[src/rtl/fwd_hazard_unit_pkg.sv]
// Shared types and constants for the forwarding / hazard control slice.
package fwd_hazard_unit_pkg;

    localparam int unsigned REG_ADDR_LEN      = 5;
    localparam int unsigned SEL_LEN           = 2;
    localparam int unsigned REG_FILE_ADDR_LEN = REG_ADDR_LEN;
    localparam int unsigned FORW_SEL_LEN      = SEL_LEN;

    // Operand source chosen by the EXE-stage muxes.
    typedef enum logic [FORW_SEL_LEN-1:0] {
        FORW_SEL_REG = 2'd0,
        FORW_SEL_MEM = 2'd1,
        FORW_SEL_WB  = 2'd2
    } fwd_sel_e;

    // Shadow of one downstream stage; wr already folds in valid, wb_en and dest != 0.
    typedef struct packed {
        logic                    wr;
        logic [REG_ADDR_LEN-1:0] dest;
    } fwd_slot_t;

    // Register 0 is hard-wired, so an instruction targeting it never produces a value.
    function automatic logic is_writer(input logic wb_en, input logic [REG_ADDR_LEN-1:0] dest);
        return wb_en & (dest != '0);
    endfunction

endpackage

[src/rtl/fwd_hazard_unit_if.sv]
// ID-stage decode fields in, operand selects and stall out.
interface fwd_hazard_unit_if;
    import fwd_hazard_unit_pkg::*;

    logic [REG_ADDR_LEN-1:0] id_src1;
    logic [REG_ADDR_LEN-1:0] id_src2;
    logic [REG_ADDR_LEN-1:0] id_st_src;
    logic                    id_src2_used;
    logic                    id_is_store;
    logic [REG_ADDR_LEN-1:0] id_dest;
    logic                    id_wb_en;
    logic                    id_mem_read;
    logic                    br_taken;
    logic                    freeze;
    logic                    hazard_stall;
    logic [SEL_LEN-1:0]      val1_sel;
    logic [SEL_LEN-1:0]      val2_sel;
    logic [SEL_LEN-1:0]      ST_val_sel;

    // Pipeline side: drives decode/control, consumes selects and stall.
    modport master (
        output id_src1, id_src2, id_st_src, id_src2_used, id_is_store,
               id_dest, id_wb_en, id_mem_read, br_taken, freeze,
        input  hazard_stall, val1_sel, val2_sel, ST_val_sel
    );

    // Hazard unit side.
    modport slave (
        input  id_src1, id_src2, id_st_src, id_src2_used, id_is_store,
               id_dest, id_wb_en, id_mem_read, br_taken, freeze,
        output hazard_stall, val1_sel, val2_sel, ST_val_sel
    );
endinterface

[src/rtl/fwd_src_match.sv]
// Priority compare of one source register against the EXE (near) and MEM (far) slots.
module fwd_src_match
    import fwd_hazard_unit_pkg::*;
(
    input  logic [REG_ADDR_LEN-1:0] src_i,
    input  logic                    src_used_i,
    input  fwd_slot_t               near_i,
    input  fwd_slot_t               far_i,
    output fwd_sel_e                sel_c_o
);

    // Nearer producer wins; unused sources never match.
    always_comb begin
        sel_c_o = FORW_SEL_REG;
        if (src_used_i) begin
            if (near_i.wr && (near_i.dest == src_i)) begin
                sel_c_o = FORW_SEL_MEM;
            end else if (far_i.wr && (far_i.dest == src_i)) begin
                sel_c_o = FORW_SEL_WB;
            end
        end
    end

endmodule

[src/rtl/fwd_hazard_unit.sv]
// Forwarding-select and load-use stall control sitting beside the ID/EXE register.
// Build option FWD_HAZARD_FORWARDING_EN: when defined, operands are forwarded and
// only load-use stalls; when undefined, selects read 0 and any in-flight producer
// in EXE or MEM stalls the dependent instruction.
// The WB stage is not shadowed: the register file is write-before-read, so a WB
// producer never affects a select or a stall.
module fwd_hazard_unit
    import fwd_hazard_unit_pkg::*;
(
    input  logic             clk,
    input  logic             rst,
    fwd_hazard_unit_if.slave hz_if
);

    fwd_slot_t exe_q;
    fwd_slot_t exe_d;
    fwd_slot_t mem_q;
    fwd_sel_e  sel1_c;
    fwd_sel_e  sel2_c;
    fwd_sel_e  sel_st_c;
    logic      stall_c;
    logic      bubble_c;

    fwd_src_match u_match_src1 (
        .src_i      (hz_if.id_src1),
        .src_used_i (1'b1),
        .near_i     (exe_q),
        .far_i      (mem_q),
        .sel_c_o    (sel1_c)
    );

    fwd_src_match u_match_src2 (
        .src_i      (hz_if.id_src2),
        .src_used_i (hz_if.id_src2_used),
        .near_i     (exe_q),
        .far_i      (mem_q),
        .sel_c_o    (sel2_c)
    );

    fwd_src_match u_match_st (
        .src_i      (hz_if.id_st_src),
        .src_used_i (hz_if.id_is_store),
        .near_i     (exe_q),
        .far_i      (mem_q),
        .sel_c_o    (sel_st_c)
    );

`ifdef FWD_HAZARD_FORWARDING_EN
    logic               exe_ld_q;
    logic [SEL_LEN-1:0] val1_sel_q;
    logic [SEL_LEN-1:0] val2_sel_q;
    logic [SEL_LEN-1:0] st_val_sel_q;

    // Load-use only: an EXE match means the producer sits in EXE right now.
    always_comb begin
        stall_c = exe_ld_q && ((sel1_c   == FORW_SEL_MEM) ||
                               (sel2_c   == FORW_SEL_MEM) ||
                               (sel_st_c == FORW_SEL_MEM));
        if (!rst || hz_if.br_taken) begin
            stall_c = 1'b0;
        end
    end

    // Select registers and load flag advance with the ID/EXE register.
    always_ff @(posedge clk) begin
        if (!rst) begin
            exe_ld_q     <= 1'b0;
            val1_sel_q   <= '0;
            val2_sel_q   <= '0;
            st_val_sel_q <= '0;
        end else if (!hz_if.freeze) begin
            exe_ld_q     <= !bubble_c && hz_if.id_mem_read;
            val1_sel_q   <= bubble_c ? SEL_LEN'(FORW_SEL_REG) : SEL_LEN'(sel1_c);
            val2_sel_q   <= bubble_c ? SEL_LEN'(FORW_SEL_REG) : SEL_LEN'(sel2_c);
            st_val_sel_q <= bubble_c ? SEL_LEN'(FORW_SEL_REG) : SEL_LEN'(sel_st_c);
        end
    end

    assign hz_if.val1_sel   = val1_sel_q;
    assign hz_if.val2_sel   = val2_sel_q;
    assign hz_if.ST_val_sel = st_val_sel_q;
`else
    // Without forwarding any pending producer blocks the consumer.
    always_comb begin
        stall_c = (sel1_c   != FORW_SEL_REG) ||
                  (sel2_c   != FORW_SEL_REG) ||
                  (sel_st_c != FORW_SEL_REG);
        if (!rst || hz_if.br_taken) begin
            stall_c = 1'b0;
        end
    end

    assign hz_if.val1_sel   = '0;
    assign hz_if.val2_sel   = '0;
    assign hz_if.ST_val_sel = '0;
`endif

    assign bubble_c           = hz_if.br_taken || stall_c;
    assign hz_if.hazard_stall = stall_c;

    // Next EXE slot: ID instruction or a bubble.
    always_comb begin
        exe_d = '0;
        if (!bubble_c) begin
            exe_d.wr   = is_writer(hz_if.id_wb_en, hz_if.id_dest);
            exe_d.dest = hz_if.id_dest;
        end
    end

    // Destination shadow pipeline, held under freeze.
    always_ff @(posedge clk) begin
        if (!rst) begin
            exe_q <= '0;
            mem_q <= '0;
        end else if (!hz_if.freeze) begin
            exe_q <= exe_d;
            mem_q <= exe_q;
        end
    end

endmodule
[src/flat_wrapper.sv]
// flat-port wrapper written by rule: the top's interface ports become plain ports
module fwd_hazard_unit_flat import fwd_hazard_unit_pkg::*;
  (clk, rst, hz_if_id_src1, hz_if_id_src2, hz_if_id_st_src, hz_if_id_src2_used, hz_if_id_is_store, hz_if_id_dest, hz_if_id_wb_en, hz_if_id_mem_read, hz_if_br_taken, hz_if_freeze, hz_if_hazard_stall, hz_if_val1_sel, hz_if_val2_sel, hz_if_ST_val_sel);
  fwd_hazard_unit_if hz_if_i ();
  input  logic clk;
  input  logic rst;
  input wire logic [$bits(hz_if_i.id_src1)-1:0] hz_if_id_src1;
  input wire logic [$bits(hz_if_i.id_src2)-1:0] hz_if_id_src2;
  input wire logic [$bits(hz_if_i.id_st_src)-1:0] hz_if_id_st_src;
  input wire logic [$bits(hz_if_i.id_src2_used)-1:0] hz_if_id_src2_used;
  input wire logic [$bits(hz_if_i.id_is_store)-1:0] hz_if_id_is_store;
  input wire logic [$bits(hz_if_i.id_dest)-1:0] hz_if_id_dest;
  input wire logic [$bits(hz_if_i.id_wb_en)-1:0] hz_if_id_wb_en;
  input wire logic [$bits(hz_if_i.id_mem_read)-1:0] hz_if_id_mem_read;
  input wire logic [$bits(hz_if_i.br_taken)-1:0] hz_if_br_taken;
  input wire logic [$bits(hz_if_i.freeze)-1:0] hz_if_freeze;
  output wire logic [$bits(hz_if_i.hazard_stall)-1:0] hz_if_hazard_stall;
  output wire logic [$bits(hz_if_i.val1_sel)-1:0] hz_if_val1_sel;
  output wire logic [$bits(hz_if_i.val2_sel)-1:0] hz_if_val2_sel;
  output wire logic [$bits(hz_if_i.ST_val_sel)-1:0] hz_if_ST_val_sel;
  assign hz_if_i.id_src1 = hz_if_id_src1;
  assign hz_if_i.id_src2 = hz_if_id_src2;
  assign hz_if_i.id_st_src = hz_if_id_st_src;
  assign hz_if_i.id_src2_used = hz_if_id_src2_used;
  assign hz_if_i.id_is_store = hz_if_id_is_store;
  assign hz_if_i.id_dest = hz_if_id_dest;
  assign hz_if_i.id_wb_en = hz_if_id_wb_en;
  assign hz_if_i.id_mem_read = hz_if_id_mem_read;
  assign hz_if_i.br_taken = hz_if_br_taken;
  assign hz_if_i.freeze = hz_if_freeze;
  assign hz_if_hazard_stall = hz_if_i.hazard_stall;
  assign hz_if_val1_sel = hz_if_i.val1_sel;
  assign hz_if_val2_sel = hz_if_i.val2_sel;
  assign hz_if_ST_val_sel = hz_if_i.ST_val_sel;
  fwd_hazard_unit u_core (.clk(clk), .rst(rst), .hz_if(hz_if_i));
endmodule
[config.mk]
export PLATFORM = ihp-sg13g2
export DESIGN_NAME = fwd_hazard_unit_flat
export DESIGN_NICKNAME = d
export VERILOG_FILES = /design/src/rtl/fwd_hazard_unit_pkg.sv /design/src/rtl/fwd_hazard_unit_if.sv /design/src/rtl/fwd_src_match.sv /design/src/rtl/fwd_hazard_unit.sv /design/src/flat_wrapper.sv
export SDC_FILE = /design/constraint.sdc
export NUM_CORES = 1
export LEC_CHECK = 0
export BUFFER_PORTS_ARGS = -buffer_cell sg13g2_buf_2
export CORE_AREA = 24 24 87 90
export DETAILED_ROUTE_END_ITERATION = 12
export DIE_AREA = 0 0 111 114
export PLACE_DENSITY = 0.75
export SKIP_LAST_GASP = 1
export SLEW_MARGIN = 20
export SYNTH_ARGS = -nofsm -noshare
export SYNTH_HDL_FRONTEND = slang
export SYNTH_HIERARCHICAL = 1
export SYNTH_SLANG_ARGS = --single-unit
[constraint.sdc]
create_clock -name clk -period 2.2 [get_ports clk]
set_input_delay 0.11 -clock clk [delete_from_list [all_inputs] [get_ports clk]]
set_output_delay 0.11 -clock clk [all_outputs]
set_load 0.005 [all_outputs]
==> flow_summary.yaml, run 1 <==
synth:
  netlist_instances: 114
  synth.avg_cell_area_sq_um: 14.88
  yosysSeqAreaShare_pct: 34.66
  ys_types: 22
  syn-cell-area_sq_um: 1696
  yosysWarningCount: 7
  number_of_register_bits_inferred_by_synthesis: 12
layout:
  insertedDiodeCount: 0
  flow.area_growth_from_synthesis_pct: 21.60
  final_layout_size_suffix_gt1_share_pct: 21.66
  final_common_cell: "sg13g2_buf_2"
  layout.cells.most_common_list: "sg13g2_buf_2, sg13g2_xnor2_1, sg13g2_tiehi"
  stdcell_count: 157
  nNetsFinal: 187
  layout.cell_area.non_filler_sq_um: 2063
  fillCellCount: 227
power_and_ir_drop:
  cellInternalPower_uw: 361.4
  peakVddDrop_mv: 2.390
  post-layout-total-power_uw: 442.1
  swShare_pct: 18.21
  total_switching_power_uw: 80.53
  power.density_cell_area_nw_per_um2: 214.3
  power_frac_clock_pct: 15.8
  comb_power_share_pct: 15.0
  leakage_nw: 115.5
  power.sequential.fraction_pct: 69.2
place:
  placed_cells_incl_taps: 154
  hpwlAfterDp_mm: 3.240
  place_area_sq_um: 2036
  place.port_buffers: 27
  place.gp.congestion: 0.5405
timing:
  final_min_period_over_clock_period_pct: 75.92
  slew_violations: 0
  setup-violations-final: 0
  finalSetupTns_ns: 0
  timing.final.hold_violations: 0
  setup_repair_after_global_routing_missed_its_margin: "no"
  slew_headroom_pct: 87.58
  timing.fmax_mhz: 598.7
  period_minus_slack_ns: 1.670
  fanout_violations: 0
  worst_slew_pin_slew_ns: 0.3114
  timing.clock.skew_ns: 0.001261
die:
  taps: 0
  top_level_ports: 35
  floorplan.initialDensity_pct: 44.61
  die_width_microns: 111
  die_height_microns: 114
  num_rows: 16
  core_area_sq_um: 3803
  die_area_sq_um: 12650
detailed_routing:
  drtAntennaViolNets: 0
  drt_wl_total_mm: 3.666
  vias: 861
  routedWlPerCell_microns: 23.35
  route.detailed.vias_per_inst: 5.484
  drt_first_iter_violations: 25
  drc_errors: 0
  firstDrtPassIters: 4
setup_path:
  timing.critical_path.from: "u_core/exe_q[2]"
  worst_r2r_startpoint: "u_core/exe_q[2]"
  worstPathRequired_ns: 2.24
  cp.arrival_ns: 1.71
  worstSetupStartpointType: "flip-flop"
  r2r_slack_ns: 0.53
  reg2regPathDepth: 8
  critPathKind: "flip-flop to flip-flop"
  critical_path_peak_fanout: 6
  kind_of_capture_point_of_the_worst_setup_path: "flip-flop"
global_routing:
  grt_usage_pct: 4.256
  gr-total-overflow: 0
  grt_pass1_vias: 947
  maximum_number_of_pins_on_one_net_before_global_route_repair: 9
  grt_first_pass_wirelength_mm: 5.803
  grt_antenna_before_repair: 0
clock_network:
  clk_latency_ns: 0.17
  clock-root-buffer: "sg13g2_buf_2"
  clkSlewWorstSetupHoldPaths_ns: 0.06
  cts_htree_levels: 1
  cts_inserted_buffers: 3
  cts_post_setup_buffers_inserted: 0
  cts_buffer_depth: 2
  cts_resized: 0
  numClockSinks: 12
  tritoncts: "done"
  postCtsHoldBufs: 0
worst_hold_path:
  timing.hold.worst_path_depth: 3
  timing.hold.worst.class: "input pin to flip-flop"
  min-delay-start: "hz_if_id_wb_en"
flow_run:
  max-cap-violations: 0
status:
  run_status: "completed"
## critical path, stage by stage (launching register included)
cell and delay, ns:
sg13g2_dfrbpq_1 0.27, sg13g2_xnor2_1 0.13, sg13g2_nand4_1 0.16, sg13g2_nor3_2 0.12
sg13g2_nor3_1 0.08, sg13g2_or4_1 0.23, sg13g2_nor4_2 0.26, sg13g2_nand4_1 0.17
sg13g2_o21ai_1 0.12
## kinds of logic after synthesis
group	synth area share, %
compound gates	6.942
xor+xnor	25.67
buf+inv	4.172
flops	34.66
other cells	0.8557
simple gates	27.70
## final timing paths
kind	end
min	u_core/exe_q[5]
max reg2reg	u_core/exe_q[5]
min reg2reg	u_core/mem_q[5]
max	u_core/exe_q[5]
## routing by layer
metal	part of all wire [%]	routed length [microns]	GRT usage [%]
Metal2	49	1812	9.796
Metal5	0	0	0
Metal4	2.6	95	0.3471
Metal3	48	1759	7.246
## flip-flops by register name, indices dropped and copies added (netlist names)
signal and cells:
u_core/mem_q 6, u_core/exe_q 6
## per-stage QoR
stage / setup slack [ns] / utilization, % / hold slack, ns
floorplan: 0.8293 / - / 0.2104
global placement: 0.6221 / 53.53 / 0.2980
detailed placement: 0.5444 / 53.53 / 0.3143
CTS: 0.5172 / 54.25 / 0.1269
global route: 0.3783 / 54.25 / 0.1098
finish: 0.5297 / 54.25 / 0.1327
## cells in the mapped netlist
library cell / n / area [sq um]
sg13g2_xnor2_1: 24 / 348.4
sg13g2_dfrbpq_1: 12 / 587.9
sg13g2_buf_1: 9 / 65.32
sg13g2_nand2b_1: 7 / 63.50
sg13g2_nand4_1: 7 / 76.20
sg13g2_a21oi_1: 6 / 54.43
sg13g2_nand2_1: 6 / 43.55
sg13g2_xor2_1: 6 / 87.09
sg13g2_a22oi_1: 5 / 54.24
sg13g2_nor2_1: 5 / 36.29
sg13g2_nor2b_1: 5 / 45.36
sg13g2_nor3_1: 5 / 45.36
sg13g2_nand3_1: 4 / 36.29
sg13g2_and2_1: 3 / 27.22
sg13g2_nor3_2: 3 / 48.99
sg13g2_inv_1: 1 / 5.443
sg13g2_nor4_1: 1 / 10.89
sg13g2_nor4_2: 1 / 21.77
sg13g2_o21ai_1: 1 / 9.072
sg13g2_or4_1: 1 / 14.52
sg13g2_tiehi: 1 / 7.258
sg13g2_tielo: 1 / 7.258
## power by group through the flow
stage / Clock (mW) / Sequential (mW) / Combinational, mW
after global routing: 0.0832 / 0.306 / 0.0738
after CTS: 0.0728 / 0.306 / 0.0650
final: 0.0698 / 0.306 / 0.0662
after floorplan: 0 / 0.310 / 0.0393
after global placement: 0 / 0.311 / 0.0625
after detailed placement: 0 / 0.312 / 0.0648
## cell type report
cell class              count  area (sq um)  share of cell area [%]
tie cells                  20         145.2                   7.036
multi-input cells          90          1023                   49.60
repair buffers             31         274.0                   13.28
flip-flops and latches     12         587.9                   28.50
inverters                   1         5.443                  0.2639
clock buffers               3         27.22                   1.319
No activity file was read; power rests on OpenSTA's default activity.
==> run 2, diff against run 1 <==
==> constraint.sdc (replaced) <==
create_clock -name clk -period 1.7 [get_ports clk]
set_input_delay 0.085 -clock clk [delete_from_list [all_inputs] [get_ports clk]]
set_output_delay 0.085 -clock clk [all_outputs]
set_load 0.005 [all_outputs]
==> run 2 against run 1 <==
  * Clock power up 28%
  * Global-route usage rose by 0.082 points
  * Combinational power grew 32%
  * Worst setup slack got worse by 0.39 ns
  * Maximum frequency up 7.0%
  * Total power up 30%
  * Clock-buffer cell count is the same
  * Sequential share of layout area is 0.14 points lower
  * Utilization increased by 0.43 points
  * Register-to-register slack got worse by 0.39 ns
  * Critical endpoint is now u_core/exe_q[3]
  * Largest power group unchanged
  * Highest routed layer unchanged
==> flow_summary.yaml, run 2 (synthesized netlist as in run 1, its figures left out) <==
status:
  run_status: "completed"
power_and_ir_drop:
  power.sequential.fraction_pct: 69.2
  total_switching_power_uw: 103.9
  post-layout-total-power_uw: 572.8
  swShare_pct: 18.13
  power_frac_clock_pct: 15.5
  cellInternalPower_uw: 468.8
  comb_power_share_pct: 15.2
  leakage_nw: 115.0
  power.density_cell_area_nw_per_um2: 275.5
  peakVddDrop_mv: 4.632
clock_network:
  clkSlewWorstSetupHoldPaths_ns: 0.07
  clk_latency_ns: 0.16
  postCtsHoldBufs: 0
  cts_inserted_buffers: 3
  cts_resized: 0
  cts_post_setup_buffers_inserted: 0
  clock-root-buffer: "sg13g2_buf_2"
  numClockSinks: 12
  tritoncts: "done"
  cts_buffer_depth: 2
  cts_htree_levels: 1
timing:
  worst_slew_pin_slew_ns: 0.1703
  slew_headroom_pct: 93.21
  setup-violations-final: 0
  finalSetupTns_ns: 0
  setup_slack_ns: 0.1396
  timing.fmax_mhz: 640.9
  timing.final.hold_violations: 0
  setup_repair_after_global_routing_missed_its_margin: "no"
  slew_violations: 0
  fanout_violations: 0
  timing.clock.skew_ns: 0.003784
  period_minus_slack_ns: 1.560
  final_min_period_over_clock_period_pct: 91.79
global_routing:
  maximum_number_of_pins_on_one_net_before_global_route_repair: 9
  gr-total-overflow: 0
  grt_usage_pct: 4.339
  grt_first_pass_wirelength_mm: 5.983
  grt_pass1_vias: 932
  grt_antenna_before_repair: 0
detailed_routing:
  drc_errors: 0
  route.detailed.vias_per_inst: 5.264
  highest-signal-layer: "Metal4"
  firstDrtPassIters: 4
  vias: 837
  drt_first_iter_violations: 60
  drt_wl_total_mm: 3.768
  route.layer.metal2.wl_mm: 2.001
  dr_wl_metal4_microns: 35
  routedWlPerCell_microns: 23.70
  metal3WireLength_mm: 1.731
  drtAntennaViolNets: 0
setup_path:
  worst-path-buf-inv: 1
  reg2regPathDepth: 9
  crit_cells: 9
  critPathKind: "flip-flop to flip-flop"
  worst_setup_path_endpoint: "u_core/exe_q[3]"
  timing.critical_path.slowest_cell_delay_ns: 0.28
  worst_r2r_startpoint: "u_core/exe_q[2]"
  kind_of_capture_point_of_the_worst_setup_path: "flip-flop"
  worstPathRequired_ns: 1.75
  crit_chain: "xnor2_1, nand4_1, nor3_2, nor3_1, or4_1, nor4_2, buf_1, a22oi_1, nor2_1"
  cp.arrival_ns: 1.61
  r2r_slack_ns: 0.14
  critical_path_peak_fanout: 5
  critical-path-slowest-cell: "sg13g2_dfrbpq_1"
  worstSetupStartpointType: "flip-flop"
  critPathTopFamily: "simple AND/OR/NAND/NOR gates"
  critical_path.reg2reg.endpoint: "u_core/exe_q[3]"
  timing.critical_path.from: "u_core/exe_q[2]"
die:
  die_height_microns: 114
  die_area_sq_um: 12650
  die_width_microns: 111
  top_level_ports: 35
  taps: 0
  floorplan.initialDensity_pct: 44.61
  num_rows: 16
  core_area_sq_um: 3803
layout:
  final_layout_size_suffix_gt1_share_pct: 22.01
  biggestRegsByFlops: "u_core/exe_q (6), u_core/mem_q (6)"
  insertedDiodeCount: 0
  final_common_cell: "sg13g2_buf_2"
  nNetsFinal: 189
  flow.area_growth_from_synthesis_pct: 22.57
  layout.cells.most_common_list: "sg13g2_buf_2, sg13g2_xnor2_1, sg13g2_tiehi"
  layout.core_utilization_pct: 54.68
place:
  hpwlAfterDp_mm: 3.348
  place.gp.congestion: 0.5399
  place.port_buffers: 27
  dp_slack_ns: 0.1763
flow_run:
  max-cap-violations: 0
worst_hold_path:
  timing.hold.worst.class: "input pin to flip-flop"
==> run 2: changes by cell type in the layout (fill, tap and decap cells not counted) <==
cell             before  now
sg13g2_buf_1          4    6
sg13g2_dfrbpq_1      12   11
sg13g2_dfrbpq_2       0    1
==> run 2: per-stage QoR <==
step	hold slack, ns	cell area (sq um)	cells
2_1_floorplan	0.1854	1827	132
3_3_place_gp	0.2731	2050	156
6_report	0.1104	2079	159
3_5_place_dp	0.2842	2050	156
5_1_grt	0.1013	2079	159
4_1_cts	0.1031	2077	159
==> run 2: worst register-to-register path, stage delays in order, from the launching register on <==
cell and delay [ns]:
sg13g2_dfrbpq_1 0.28, sg13g2_xnor2_1 0.13, sg13g2_nand4_1 0.17, sg13g2_nor3_2 0.11
sg13g2_nor3_1 0.07, sg13g2_or4_1 0.22, sg13g2_nor4_2 0.15, sg13g2_buf_1 0.16
sg13g2_a22oi_1 0.08, sg13g2_nor2_1 0.06
==> run 2: worst min path at each step <==
stage / start / to / slack [ns] / depth (start not counted)
after floorplan: rst / u_core/mem_q[5] / 0.19 / 2
after global placement: hz_if_id_wb_en / u_core/exe_q[5] / 0.27 / 3
after detailed placement: hz_if_id_wb_en / u_core/exe_q[5] / 0.28 / 3
after CTS: hz_if_id_wb_en / u_core/exe_q[5] / 0.10 / 3
after global routing: hz_if_id_wb_en / u_core/exe_q[5] / 0.10 / 3
final: hz_if_id_wb_en / u_core/exe_q[5] / 0.11 / 3
==> run 2: routing by layer <==
metal	up-vias	track usage (%)
Metal5	-	0
Metal4	0	0
Metal3	8	6.905
Metal2	366	10.99
Metal1	463	-
==> run 2: cell type report <==
cell class	instances	area [sq um]
Inverter	1	5.443
Fill cell	224	1724
Sequential cell	12	589.7
Multi-Input combinational cell	90	1023
Clock buffer	3	27.22
Timing Repair Buffer	33	288.5
Tie cell	20	145.2
==> run 2: power by group through the flow <==
stage | sequential (mW) | combinational, mW | clock, mW
2_1_floorplan | 0.401 | 0.0509 | 0
4_1_cts | 0.396 | 0.0854 | 0.0931
3_5_place_dp | 0.404 | 0.0852 | 0
3_3_place_gp | 0.403 | 0.0816 | 0
5_1_grt | 0.396 | 0.0967 | 0.105
6_report | 0.397 | 0.0871 | 0.0890
==> run 3, diff against run 2 <==
==> constraint.sdc (replaced) <==
create_clock -name clk -period 1.82 [get_ports clk]
set_input_delay 0.091 -clock clk [delete_from_list [all_inputs] [get_ports clk]]
set_output_delay 0.091 -clock clk [all_outputs]
set_load 0.005 [all_outputs]
==> run 3 against run 2 <==
  * Final cell count stayed put
  * Non-clock buffer count stayed put
  * Maximum frequency is 4.2% lower
  * Worst hold slack worse by 0.013 ns
  * Register-to-register slack better by 0.05 ns
  * Clock-buffer cell count stayed put
==> flow_summary.yaml, run 3 (synthesized netlist as in run 1, its figures left out) <==
status:
  run_status: "completed"
detailed_routing:
  dr_wl_metal4_microns: 8
  metal3WireLength_mm: 1.733
  route.detailed.vias_per_inst: 5.164
  route.layer.metal2.wl_mm: 1.911
  firstDrtPassIters: 3
  drt_wl_total_mm: 3.653
  drc_errors: 0
  routedWlPerCell_microns: 22.97
  drt_first_iter_violations: 43
  drtAntennaViolNets: 0
  vias: 821
global_routing:
  grt_pass1_vias: 894
  maximum_number_of_pins_on_one_net_before_global_route_repair: 9
  gr-total-overflow: 0
  grt_usage_pct: 4.125
  grt_first_pass_wirelength_mm: 5.666
  grt_antenna_before_repair: 0
layout:
  final_common_cell: "sg13g2_buf_2"
  nNetsFinal: 189
  flow.area_growth_from_synthesis_pct: 22.57
  biggestRegsByFlops: "u_core/exe_q (6), u_core/mem_q (6)"
  insertedDiodeCount: 0
  fillCellCount: 224
  layout.cells.most_common_list: "sg13g2_buf_2, sg13g2_xnor2_1, sg13g2_tiehi"
  final_layout_size_suffix_gt1_share_pct: 22.01
clock_network:
  cts_htree_levels: 1
  cts_buffer_depth: 2
  postCtsHoldBufs: 0
  clkSlewWorstSetupHoldPaths_ns: 0.06
  numClockSinks: 12
  cts_inserted_buffers: 3
  tritoncts: "done"
  clock-root-buffer: "sg13g2_buf_2"
  clk_latency_ns: 0.16
die:
  num_rows: 16
  taps: 0
  floorplan.initialDensity_pct: 44.61
  die_height_microns: 114
  die_width_microns: 111
  die_area_sq_um: 12650
  core_area_sq_um: 3803
  top_level_ports: 35
power_and_ir_drop:
  leakage_nw: 113.9
  power.density_cell_area_nw_per_um2: 256.0
  post-layout-total-power_uw: 532.3
  peakVddDrop_mv: 2.573
place:
  place.port_buffers: 27
  hpwlAfterDp_mm: 3.197
  place.gp.congestion: 0.5388
timing:
  slew_headroom_pct: 92.75
  period_minus_slack_ns: 1.628
  timing.final.hold_violations: 0
  worst_slew_pin_slew_ns: 0.1818
  timing.clock.skew_ns: 0.003234
  timing.fmax_mhz: 614.2
  fanout_violations: 0
  setup-violations-final: 0
  finalSetupTns_ns: 0
  setup_repair_after_global_routing_missed_its_margin: "no"
  final_min_period_over_clock_period_pct: 89.45
  slew_violations: 0
setup_path:
  worstSetupStartpointType: "flip-flop"
  kind_of_capture_point_of_the_worst_setup_path: "flip-flop"
  critPathKind: "flip-flop to flip-flop"
  worstPathRequired_ns: 1.87
  critical_path_peak_fanout: 5
  cp.arrival_ns: 1.67
flow_run:
  max-cap-violations: 0
worst_hold_path:
  timing.hold.worst.class: "input pin to flip-flop"
run 3: stage by stage:
stage               utilization, %  hold WS [ns]  cells  area [sq um]  setup slack (ns)
global route                 54.68       0.09612    159          2079           0.06377
floorplan                        -        0.1914    132          1827            0.4493
global placement             53.53        0.2677    154          2036            0.2321
finish                       54.68       0.09713    159          2079            0.1919
CTS                          54.25       0.09384    157          2063            0.1383
detailed placement           53.53        0.2755    154          2036            0.1651
run 3: worst max-delay path: stages, from the launching register on:
cell             delay [ns]
sg13g2_dfrbpq_1        0.27
sg13g2_xnor2_1         0.13
sg13g2_nand4_1         0.20
sg13g2_nor3_2          0.13
sg13g2_nor3_1          0.08
sg13g2_or4_1           0.23
sg13g2_nor4_2          0.21
sg13g2_buf_2           0.15
sg13g2_a22oi_1         0.06
sg13g2_nor2_1          0.06
run 3: where the power goes:
| group | switching, mW | total (mW) | internal [mW] |
|---|---|---|---|
| Combinational | 0.0385 | 0.0803 | 0.0418 |
| Sequential | 0.00729 | 0.370 | 0.363 |
| Clock | 0.0488 | 0.0818 | 0.0329 |
| Total | 0.0946 | 0.532 | 0.438 |
run 3: routing by layer:
metal	vias to the layer above	part of all wire, %	GRT usage, %
Metal1	462	-	-
Metal2	357	52	9.796
Metal3	2	47	7.047
Metal4	0	0.22	0
Metal5	-	0	0
run 3: final timing paths:
| kind | startpoint | end | slack [ns] | cells past startpoint |
|---|---|---|---|---|
| min | hz_if_freeze | u_core/exe_q[5] | 0.1 | 2 |
| max | u_core/exe_q[2] | u_core/exe_q[4] | 0.19 | 9 |
| min reg2reg | u_core/mem_q[5] | u_core/mem_q[5] | 0.35 | 2 |
| max reg2reg | u_core/exe_q[2] | u_core/exe_q[4] | 0.19 | 9 |
run 3: cell type report:
type	instances	area (sq um)	share of cell area, %
inverter	1	5.443	0.2618
sequential	12	587.9	28.27
tie	20	145.2	6.981
clock buffer	3	27.22	1.309
multi-input combinational	90	1023	49.21
timing repair buffer	33	290.3	13.96
run 3: timing repair:
| action | CTS | global route |
|---|---|---|
| setup buffers | 0 | 2 |
| setup endpoints to repair | 0 | 1 |
| resized for setup | 0 | 0 |
